### src/rtl/regfile_write_arbiter.sv
`default_nettype none
// ============================================================================
// Module   : regfile_write_arbiter
// Purpose  : Two-requester (ALU / load) arbiter onto a single register-file
//            write port, age-ordered, with PC-write squash and optional
//            pending-write scoreboard (enable with `define SCOREBOARD_EN).
// Revision : 1.0
// ============================================================================
module regfile_write_arbiter #(
    parameter int DATA_WIDTH = 32,
    parameter int ADDR_WIDTH = 4,
    parameter int PC_INDEX   = 15
) (
    input  logic                  clk,
    input  logic                  reset,
    input  logic                  flush,
    input  logic                  aluValid,
    input  logic [ADDR_WIDTH-1:0] aluDest,
    input  logic [DATA_WIDTH-1:0] aluData,
    output logic                  aluReady,
    input  logic                  memValid,
    input  logic [ADDR_WIDTH-1:0] memDest,
    input  logic [DATA_WIDTH-1:0] memData,
    output logic                  memReady,
    output logic                  writeEnable,
    output logic [ADDR_WIDTH-1:0] writeDestination,
    output logic [DATA_WIDTH-1:0] writeData,
    output logic                  pcWrite,
    input  logic [ADDR_WIDTH-1:0] readReg1,
    input  logic [ADDR_WIDTH-1:0] readReg2,
    output logic                  readHazard1,
    output logic                  readHazard2
);

    localparam logic [ADDR_WIDTH-1:0] c_pcIndex = PC_INDEX[ADDR_WIDTH-1:0];
    localparam int                    c_numRegs = 1 << ADDR_WIDTH;

    logic                  r_aluFull, r_memFull, r_aluOlder;
    logic [ADDR_WIDTH-1:0] r_aluDest, r_memDest;
    logic [DATA_WIDTH-1:0] r_aluData, r_memData;

    logic                  w_grantAlu, w_grantMem, w_grant;
    logic                  w_squashAlu, w_squashMem;
    logic                  w_aluCapture, w_memCapture;
    logic                  w_aluFullNext, w_memFullNext;
    logic [ADDR_WIDTH-1:0] w_aluDestNext, w_memDestNext, w_issueDest;
    logic [DATA_WIDTH-1:0] w_issueData;

    // A PC write squashes whatever the other side holds or is accepting now;
    // that entry is always younger because the older side is granted first.
    always_comb begin
        w_grantAlu    = r_aluFull && (!r_memFull || r_aluOlder);
        w_grantMem    = r_memFull && !w_grantAlu;
        w_grant       = w_grantAlu || w_grantMem;
        w_squashAlu   = w_grantMem && (r_memDest == c_pcIndex);
        w_squashMem   = w_grantAlu && (r_aluDest == c_pcIndex);
        w_aluCapture  = aluValid && !r_aluFull && !flush && !w_squashAlu;
        w_memCapture  = memValid && !r_memFull && !flush && !w_squashMem;
        w_aluFullNext = w_aluCapture || (r_aluFull && !w_grantAlu && !flush && !w_squashAlu);
        w_memFullNext = w_memCapture || (r_memFull && !w_grantMem && !flush && !w_squashMem);
        w_aluDestNext = w_aluCapture ? aluDest : r_aluDest;
        w_memDestNext = w_memCapture ? memDest : r_memDest;
        w_issueDest   = w_grantAlu ? r_aluDest : r_memDest;
        w_issueData   = w_grantAlu ? r_aluData : r_memData;
    end

    assign aluReady = !r_aluFull;
    assign memReady = !r_memFull;

    always_ff @(posedge clk) begin
        if (reset) begin
            r_aluFull  <= 1'b0;
            r_memFull  <= 1'b0;
            r_aluOlder <= 1'b0;
            r_aluDest  <= '0;
            r_memDest  <= '0;
            r_aluData  <= '0;
            r_memData  <= '0;
        end else begin
            r_aluFull <= w_aluFullNext;
            r_memFull <= w_memFullNext;
            if (w_aluCapture) begin
                r_aluDest <= aluDest;
                r_aluData <= aluData;
            end
            if (w_memCapture) begin
                r_memDest <= memDest;
                r_memData <= memData;
            end
            // Newly captured entry is the younger one; same-edge pair favours mem.
            if (w_aluCapture)
                r_aluOlder <= 1'b0;
            else if (w_memCapture)
                r_aluOlder <= 1'b1;
        end
    end

    always_ff @(posedge clk) begin
        if (reset) begin
            writeEnable      <= 1'b0;
            pcWrite          <= 1'b0;
            writeDestination <= '0;
            writeData        <= '0;
        end else if (w_grant) begin
            writeEnable      <= 1'b1;
            pcWrite          <= (w_issueDest == c_pcIndex);
            writeDestination <= w_issueDest;
            writeData        <= w_issueData;
        end else begin
            writeEnable      <= 1'b0;
            pcWrite          <= 1'b0;
        end
    end

`ifdef SCOREBOARD_EN
    logic [c_numRegs-1:0] r_pending, w_pendingNext;

    // Mask tracks every entry that will sit in a buffer or the write stage.
    always_comb begin
        w_pendingNext = '0;
        if (w_aluFullNext)
            w_pendingNext[w_aluDestNext] = 1'b1;
        if (w_memFullNext)
            w_pendingNext[w_memDestNext] = 1'b1;
        if (w_grant)
            w_pendingNext[w_issueDest] = 1'b1;
    end

    always_ff @(posedge clk) begin
        if (reset)
            r_pending <= '0;
        else
            r_pending <= w_pendingNext;
    end

    assign readHazard1 = r_pending[readReg1];
    assign readHazard2 = r_pending[readReg2];
`else
    logic w_unusedProbe;
    assign w_unusedProbe = ^{readReg1, readReg2, w_aluDestNext, w_memDestNext, c_numRegs[0]};
    assign readHazard1   = 1'b0;
    assign readHazard2   = 1'b0;
`endif

endmodule
`default_nettype wire

### config.mk
export PLATFORM = asap7
export DESIGN_NAME = regfile_write_arbiter
export DESIGN_NICKNAME = d
export VERILOG_FILES = /design/src/rtl/regfile_write_arbiter.sv
export SDC_FILE = /design/constraint.sdc
export NUM_CORES = 1
export LEC_CHECK = 0
export ABC_AREA = 0
export BUFFER_PORTS_ARGS = -buffer_cell BUFx2_ASAP7_75t_R
export CAP_MARGIN = 25
export CORE_MARGIN = 0.75
export CORE_UTILIZATION = 40
export CORNER = WC
export DETAILED_ROUTE_END_ITERATION = 8
export PLACE_DENSITY_LB_ADDON = 0.15
export SKIP_CTS_REPAIR_TIMING = 1
export SLEW_MARGIN = 20
export SYNTH_ARGS = -nofsm -noshare
export SYNTH_HDL_FRONTEND = slang
export SYNTH_SLANG_ARGS = --single-unit
### constraint.sdc
# times in ps, capacitances in fF
create_clock -name clk -period 420 [get_ports clk]
set_input_delay 84 -clock clk [delete_from_list [all_inputs] [get_ports clk]]
set_output_delay 84 -clock clk [all_outputs]
set_load 0.5 [all_outputs]
==> results of run 1 <==
per-stage QoR:
stage	area (um^2)	utilization [%]	worst slack [ps]	power (mW)
2_1_floorplan	76.6	-	10.8	0.360
3_3_place_gp	78.3	41.2	28.5	0.364
3_5_place_dp	78.3	41.2	26.5	0.365
4_1_cts	83.8	44.0	18.0	0.663
5_1_grt	83.9	44.1	4.59	0.677
6_report	83.9	44.1	13.8	0.657
how the worst max path moves through the flow:
| stage | from | to | slack (ps) | cells after the start |
|---|---|---|---|---|
| after global routing | r_memFull | r_aluData[28] | 5 | 5 |
| final | r_memFull | r_aluData[28] | 14 | 5 |
| after CTS | r_memFull | r_aluData[28] | 18 | 5 |
| after floorplan | r_memFull | r_memData[10] | 11 | 6 |
| after global placement | r_memFull | r_aluData[20] | 29 | 5 |
| after detailed placement | r_memFull | r_aluData[28] | 27 | 5 |
final cells by class:
| cell class | instances | share of cell area [%] |
|---|---|---|
| multi-input cells | 275 | 33.3 |
| inverters | 81 | 4.24 |
| well taps | 102 | 3.55 |
| repair buffers | 143 | 13.0 |
| clock inverters | 10 | 0.991 |
| flip-flops and latches | 113 | 39.3 |
| tie cells | 2 | 0.104 |
| clock buffers | 22 | 5.53 |
metal layers:
| layer | wire length (um) | global-route usage [%] |
|---|---|---|
| M2 | 589 | 17.2 |
| M4 | 117 | 3.11 |
| M7 | 0 | 0 |
| M6 | 0 | 0 |
| M5 | 60 | 2.92 |
| M3 | 688 | 15.1 |
where the power goes:
group	internal, mW	switching [mW]	total (mW)
clock network	0.190	0.110	0.301
logic	0.0406	0.0339	0.0751
registers	0.272	0.00937	0.281
cells by family after synthesis:
group / count (synthesis) / synth area share [%]
buffers and inverters: 230 / 20.5
AOI/OAI and AO/OA: 153 / 22.2
and+or+nand+nor: 122 / 14.3
DFF: 113 / 43.0
other: 1 / 0.0571
layout by cell type, fill, tap and decap left out, types with 2 or more instances in the layout:
cell / synthesis / final
BUFx3: 54 / 4
INVx1: 81 / 80
AO21x1: 37 / 36
OA21x2: 4 / 4
INVx5: 0 / 2
OR4x1: 3 / 3
OA211x2: 71 / 71
AO32x1: 36 / 36
NAND2x1: 111 / 111
BUFx5: 0 / 3
TIELOx1: 1 / 2
BUFx2: 87 / 133
AND3x1: 3 / 3
DFFHQNx1: 113 / 113
BUFx10: 0 / 17
NOR2x1: 2 / 2
INVx3: 0 / 7
BUFx24: 0 / 2
BUFx6f: 5 / 4
state kept, by name, summed over array words and instances (netlist names), 4 cells and up:
| signal | count |
|---|---|
| r_aluData | 32 |
| r_memDest | 4 |
| writeData | 32 |
| r_memData | 32 |
| writeDestination | 4 |
| r_aluDest | 4 |
==> impl_summary.txt, run 1 <==
----------------------------------------------------
[STA]
  Count of pins over their slew limit ... 0
  Total count of hold-check failures in the final report ... 0
  Final setup violating endpoints ... 0
  Worst setup skew after layout ... around 7.3 ps
  Actual slew at the worst max-slew pin ... ~150 ps
  RSZ-0062 raised after global routing ... no
  Tcrit/Tclk final ... between 90% and 100%
  Tightest hold margin ... roughly 12 ps
  Maximum achievable frequency ... approximately 2500 MHz
  Total negative slack for setup checks ... 0 ps
  Max transition margin ... 53.9%
  Time the final worst path needs with I/O delays and setup ... 406 ps

[Clocking]
  Number of clock sinks ... around 110
  TritonCTS clock tree ... done
  Clk slew on worst S/H paths ... around 22 ps
  Number of levels in the clock H-tree ... 4
  Root Buffer Master ... BUFx4
  Clk Latency, worst-skew pair ... ~120 ps
  Maximum clock insertion buffer count ... 2
  Clock buffer count from CTS ... 17

[Critical path]
  Kind of cell with the highest combined delay on the critical path ... simple AND/OR/NAND/NOR gates
  Max incr delay on CP ... ~97 ps
  Reg-to-reg critical path endpoint ... r_aluData[28]
  Library cell contributing the largest single delay on the critical path ... DFFHQNx1
  Path type of the worst setup path ... flip-flop to flip-flop
  Crit-path cells ... OR5x1 -> NAND3x2 -> BUFx6f -> NAND2x1 -> OA211x2
  Required time of the worst setup path ... 530 ps
  Crit path launch type ... flip-flop
  Maximum fanout along the worst path ... 30
  Arrival time worst endpoint ... 517 ps
  Kind of capture point of the worst setup path ... flip-flop
  Internal reg-to-reg setup slack ... between 10 and 15 ps
  RR Startpoint ... r_memFull
  Number of buffers and inverters on the critical path ... 1
  Number of cells traversed by the worst register-to-register path ... 5

[Floorplan]
  Die height ... between 15 and 20 um
  Width of the chip ... approximately 15 um
  Ports ... about 130
  Row count ... 51
  Die outline area ... 235 um^2
  Initial core utilization ... between 40% and 50%
  CORE AREA ... 190 um^2

[Global route]
  Largest net degree at the start of global routing ... 41
  Overall Global Routing Usage ... 7.84%
  Residual overflow from global routing ... 0
  Global-route wire length before repair ... 2250 um
  Vias in the first global route ... 4782

[Power and ir drop]
  Highest ir drop seen on vdd ... 2.56 mV
  Static power due to leakage ... 1010 nW
  Pwr Density ... between 7000 and 8000 nW/um^2

[Yosys]
  Synthesized area ... 76.6 um^2
  Yosys cell types ... 23
  Number of synthesis warnings ... 1
  Number of standard cells after synthesis ... around 620
  Cell accounting for the most synthesized area ... DFFHQNx1
  Number of synthesized register bits ... approximately 110
  Proportion of register bits with asynchronous set or reset after synthesis ... 0%
  Yosys top cell area share ... a little over two fifths
  Proportion of synthesized chip area in sequential cells ... ~43%
  Ranking of synthesized cells by area ... DFFHQNx1, NAND2x1, OA211x2, BUFx2, BUFx3
  Post-Syn Area per Cell ... 0.124 um^2
  Dominant cell by count in the synthesized netlist ... DFFHQNx1
  Top_reg_cell synth ... DFFHQNx1
  Most numerous cell types in the synthesized netlist ... DFFHQNx1, NAND2x1, BUFx2

[Final layout]
  Area of the multi-input gates ... roughly 28 um^2
  Layout filler cell count ... ~1.0k
  Final antenna diode count ... 0
  Synth-to-Final Area Change ... 9.50%
  Non-filler instance count after layout ... between 700 and 800
  Layout Nets ... between 700 and 800
  Fraction of layout instances using a drive strength above 1 ... ~40%
  Sequential standard cell area ... 33.0 um^2

[Route]
  Drt drc ... 0
  Number of vias per cell ... around 6.4
  Antenna Nets Post-Route ... 0
  Iteration count of the initial detailed-routing pass ... 4
  Post-detailed-routing wire length ... approximately 1500 um
  Vias after detailed routing ... 4792
  DRC marker count from the first detailed-route iteration ... 79
  Routed length per instance ... around 2 um

[Worst hold path]
  Worst-case hold path end point ... r_aluData[15]
  Critical hold path startpoint ... aluData[15]
  Worst min path class ... primary input to flip-flop
  Depth of the worst hold-timing path ... 2

[Placement]
  Estimated wirelength of the detail-placed design ... between 1000 and 1500 um
  Routability congestion estimate ... about 0.53
  Number of placed cells counting well taps ... 715
  Number of input and output port buffers inserted ... between 100 and 150

[Flow run]
  Max-cap violations ... 0

[Status]
  Result of the run ... finished, final reports clean

----------------------------------------------------
Power figures use the tool's default switching activity.
==> inputs of run 2 (changes only) <==
Settings changed: CTS_CLUSTER_DIAMETER set to 15.
Clock period 420 ps to 455 ps, I/O delays scaled along.
==> impl_summary.txt, run 2 (synthesized netlist as in run 1, its figures left out) <==
----------------------------------------------------
[Route]
  Number of vias per cell ... around 6.5
  Drt drc ... 0
  Post-detailed-routing wire length ... 1450 um
  Vias after detailed routing ... ~4.8k
  Antenna Nets Post-Route ... 0
  Routed length per instance ... slightly below 2 um
  DRC marker count from the first detailed-route iteration ... between 90 and 100
  Iteration count of the initial detailed-routing pass ... 4

[Power and ir drop]
  Highest ir drop seen on vdd ... around 2.3 mV
  Switching fraction of total power ... between 20 and 25%
  Switching power ... about 0.13 mW
  Combinational power share ... 11.1%
  Clk network pwr share ... ~46%
  Overall power after layout ... 0.602 mW
  Static power due to leakage ... a little under 1000 nW
  Pwr Density ... roughly 7300 nW/um^2
  Internal power contribution ... approximately 0.47 mW
  Proportion of power drawn by flip-flops and latches ... a little over two fifths

[Final layout]
  Sequential standard cell area ... between 30 and 40 um^2
  Synth-to-Final Area Change ... 8.37%
  Leading cell type in the layout, fill and taps excluded ... BUFx2
  Top Registers ... r_aluData: 32 flops, r_memData: 32 flops, writeData: 32 flops
  Area of the multi-input gates ... approximately 28 um^2
  Layout filler cell count ... approximately 1.1k
  Non-filler instance count after layout ... 739
  Final antenna diode count ... 0
  Commonest non-fill, non-tap cells in the layout ... BUFx2, DFFHQNx1, NAND2x1
  Layout Nets ... 710
  Fraction of layout instances using a drive strength above 1 ... between 30% and 40%

[STA]
  Tcrit/Tclk final ... around nine tenths
  Time the final worst path needs with I/O delays and setup ... 409 ps
  Final setup violating endpoints ... 0
  Total count of hold-check failures in the final report ... 0
  RSZ-0062 raised after global routing ... no
  Total negative slack for setup checks ... 0 ps
  Count of pins over their slew limit ... 0
  Max transition margin ... approximately a third
  Setup WS post-layout ... 45.9 ps
  Worst setup skew after layout ... around 7 ps
  Actual slew at the worst max-slew pin ... between 200 and 250 ps
  Tightest hold margin ... ~19 ps
  Maximum achievable frequency ... around 2400 MHz

[Critical path]
  Number of cells traversed by the worst register-to-register path ... 5
  Maximum fanout along the worst path ... 30
  Internal reg-to-reg setup slack ... 46 ps
  Required time of the worst setup path ... around 560 ps
  RR Startpoint ... r_memDest[2]
  Path type of the worst setup path ... flip-flop to flip-flop
  Reg-to-reg critical path endpoint ... r_aluData[28]
  Crit path launch type ... flip-flop
  Kind of capture point of the worst setup path ... flip-flop
  Arrival time worst endpoint ... 519 ps

[Worst hold path]
  Depth of the worst hold-timing path ... 2
  Worst min path class ... primary input to flip-flop
  Worst-case hold path end point ... r_memData[5]
  Critical hold path startpoint ... memData[5]

[Placement]
  Estimated wirelength of the detail-placed design ... approximately 1000 um
  Number of input and output port buffers inserted ... ~120
  Number of placed cells counting well taps ... about 700
  Routability congestion estimate ... between 0.5 and 0.6
  DP Worst Slack ... between 50 and 60 ps

[Floorplan]
  Die outline area ... approximately 240 um^2
  Width of the chip ... 15.3 um
  Die height ... about 15 um
  Row count ... 51
  Initial core utilization ... between 40 and 50%
  Ports ... around 130
  CORE AREA ... roughly 190 um^2

[Global route]
  Residual overflow from global routing ... 0
  Vias in the first global route ... just under 5k
  Overall Global Routing Usage ... around 7.9%
  Global-route wire length before repair ... between 2000 and 2500 um
  Largest net degree at the start of global routing ... between 50 and 60

[Clocking]
  Root Buffer Master ... BUFx4
  Clk Latency, worst-skew pair ... about 120 ps
  Number of levels in the clock H-tree ... 4
  Number of clock sinks ... roughly 110
  Clk slew on worst S/H paths ... ~20 ps
  TritonCTS clock tree ... done
  Maximum clock insertion buffer count ... 2
  Clock buffer count from CTS ... 17

[Flow run]
  Max-cap violations ... 0

[Status]
  Result of the run ... finished, final reports clean

----------------------------------------------------
run 2: changes by cell type in the layout (fill, tap and decap cells not counted), sizes merged:
cell  previous run  this run
BUF            165       166
INV             91        81
run 2: area by class of cell:
class	count	share of cell area, %
well taps	102	3.58
tie cells	2	0.105
flip-flops and latches	113	39.7
repair buffers	135	12.2
inverters	81	4.29
clock buffers	31	6.50
multi-input cells	275	33.6
run 2: worst max-delay path by stage:
stage,from,to,slack (ps)
floorplan,r_memFull,r_memData[10],46
global placement,r_memDest[2],r_aluData[19],59
detailed placement,r_memDest[2],r_aluData[28],57
CTS,r_memDest[2],r_aluData[28],49
global route,r_memDest[2],r_aluData[15],34
finish,r_memDest[2],r_aluData[28],46
run 2: metrics by stage:
step / util (%) / cell area (um^2)
global route: 43.6 / 83.0
floorplan: - / 76.6
CTS: 43.6 / 82.9
detailed placement: 40.7 / 77.6
global placement: 40.7 / 77.6
finish: 43.6 / 83.0
run 2: per-layer routing:
layer  track usage, %  routed length, um  part of all wire, %  vias up
M1                  -                  -                    -     1958
M2               16.7                589                   41     2519
M3               15.2                661                   46      237
M4               3.63                118                  8.1       90
M5               3.42                 79                  5.5        0
M6                  0                  0                    0        0
M7                  0                  0                    0        -
run 2: power by group through the flow:
stage	logic [mW]	clock network [mW]	registers, mW
6_report	0.0669	0.274	0.261
4_1_cts	0.0677	0.279	0.261
5_1_grt	0.0716	0.288	0.261
2_1_floorplan	0.0659	0	0.267
3_5_place_dp	0.0673	0	0.268
3_3_place_gp	0.0668	0	0.268
run 2: worst max-delay path, stage by stage, from the launching register on:
cell and delay (ps):
DFFHQNx1 96, OR5x1 101, NAND3x2 42, BUFx5 73, NAND2x1 23, OA211x2 56
==> inputs of run 3 (changes only) <==
Settings changed: CORE_ASPECT_RATIO set to 0.8.
==> impl_summary.txt, run 3 (synthesized netlist as in run 1, its figures left out) <==
----------------------------------------------------
[Route]
  Antenna Nets Post-Route ... 0
  Iteration count of the initial detailed-routing pass ... 3
  DRC marker count from the first detailed-route iteration ... 106
  Number of vias per cell ... about 6.9
  Routed length per instance ... about 2.1 um
  Vias after detailed routing ... around 5.0k
  Drt drc ... 0
  Post-detailed-routing wire length ... 1500 um

[Global route]
  Residual overflow from global routing ... 0
  Vias in the first global route ... around 4.7k
  Largest net degree at the start of global routing ... 38
  Overall Global Routing Usage ... under 10%
  Global-route wire length before repair ... 2340 um

[Power and ir drop]
  Static power due to leakage ... 997 nW
  Overall power after layout ... approximately 0.61 mW
  Highest ir drop seen on vdd ... 3.08 mV
  Pwr Density ... ~7400 nW/um^2

[Critical path]
  Required time of the worst setup path ... 567 ps
  Kind of cell with the highest combined delay on the critical path ... simple AND/OR/NAND/NOR gates
  Number of cells traversed by the worst register-to-register path ... 5
  Internal reg-to-reg setup slack ... roughly 24 ps
  Kind of capture point of the worst setup path ... flip-flop
  RR Startpoint ... r_memFull
  Crit path launch type ... flip-flop
  Arrival time worst endpoint ... around 540 ps
  Crit path from ... r_memFull
  Capturing instance or port of the critical path ... r_aluData[31]
  Path type of the worst setup path ... flip-flop to flip-flop
  Crit-path cells ... OR5x1 -> NAND3x2 -> BUFx3 -> NAND2x1 -> OA211x2
  Library cell contributing the largest single delay on the critical path ... DFFHQNx1
  Number of buffers and inverters on the critical path ... 1
  Reg-to-reg critical path endpoint ... r_aluData[31]
  Max incr delay on CP ... approximately 110 ps
  Worst path depth ... 5
  Maximum fanout along the worst path ... 26

[Worst hold path]
  Worst min path class ... primary input to flip-flop

[Status]
  Result of the run ... finished, final reports clean

[STA]
  Tightest hold margin ... 14.1 ps
  Final setup violating endpoints ... 0
  Count of pins over their slew limit ... 0
  Setup WS post-layout ... roughly 24 ps
  Tcrit/Tclk final ... between 90% and 100%
  Worst setup skew after layout ... just under 8 ps
  Total negative slack for setup checks ... 0 ps
  Actual slew at the worst max-slew pin ... between 150 and 200 ps
  Time the final worst path needs with I/O delays and setup ... 431 ps
  Total count of hold-check failures in the final report ... 0
  RSZ-0062 raised after global routing ... no
  Max transition margin ... approximately half
  Maximum achievable frequency ... 2320 MHz

[Clocking]
  Clk Latency, worst-skew pair ... 123 ps
  Number of levels in the clock H-tree ... 4
  Number of clock sinks ... about 110
  Maximum clock insertion buffer count ... 2
  Root Buffer Master ... BUFx4
  Clock buffer count from CTS ... 17
  Clk slew on worst S/H paths ... approximately 21 ps
  TritonCTS clock tree ... done

[Final layout]
  Layout Nets ... just over 700
  Non-filler instance count after layout ... roughly 730
  Final antenna diode count ... 0
  Synth-to-Final Area Change ... 8.22%
  Fraction of layout instances using a drive strength above 1 ... between 30% and 40%
  Leading cell type in the layout, fill and taps excluded ... BUFx2
  Fin util ... about 44%
  Top Registers ... r_aluData: 32 flops, r_memData: 32 flops, writeData: 32 flops
  Layout filler cell count ... approximately 980
  Commonest non-fill, non-tap cells in the layout ... BUFx2, DFFHQNx1, NAND2x1
  Final instance area ... 82.9 um^2

[Placement]
  Post-DP Area ... between 70 and 80 um^2
  Routability congestion estimate ... about 0.53
  DP Worst Slack ... 39.7 ps
  Number of placed cells counting well taps ... between 600 and 700
  Number of input and output port buffers inserted ... between 100 and 150
  Estimated wirelength of the detail-placed design ... 1010 um

[Flow run]
  Max-cap violations ... 0

[Floorplan]
  Width of the chip ... ~17 um
  Ports ... about 130
  Die outline area ... around 240 um^2
  Die height ... ~14 um
  Initial core utilization ... 40.8%
  Row count ... 45
  CORE AREA ... between 150 and 200 um^2

----------------------------------------------------
==> run 3: final cells by class <==
cell class / instances / area, um^2 / share of cell area [%]
clock buffers: 27 / 5.25 / 6.33
clock inverters: 5 / 0.365 / 0.440
inverters: 81 / 3.56 / 4.29
multi-input cells: 275 / 27.9 / 33.7
flip-flops and latches: 113 / 33.0 / 39.7
well taps: 90 / 2.62 / 3.17
tie cells: 2 / 0.0875 / 0.106
repair buffers: 135 / 10.1 / 12.2
==> run 3: power by group <==
group | leakage [nW] | switching, mW | internal, mW
Clock | 113 | 0.0964 | 0.188
Sequential | 303 | 0.00942 | 0.251
Combinational | 581 | 0.0308 | 0.0365
==> run 3: worst min-delay path by stage <==
stage | start | end | slack, ps | cells after the start
after floorplan | reset | r_aluOlder | 84 | 1
after global placement | writeData[29] | writeData[29] | 94 | 2
after detailed placement | writeData[29] | writeData[29] | 95 | 2
after CTS | reset | r_aluOlder | -13 | 2
after global routing | aluData[4] | r_aluData[4] | 8 | 2
final | reset | r_aluOlder | 14 | 3
==> run 3: metal layers <==
metal / wire [um] / share of wire, % / track usage, % / vias up
M1: - / - / - / 1959
M2: 628 / 42 / 18.4 / 2634
M3: 667 / 45 / 14.4 / 312
M4: 138 / 9.2 / 3.25 / 85
M5: 63 / 4.2 / 3.41 / 0
M6: 0 / 0 / 0 / 0
M7: 0 / 0 / 0 / -
==> run 3: worst min-delay path, stage by stage <==
cell and delay [ps]:
BUFx2 20, BUFx2 30, AOI211x1 15
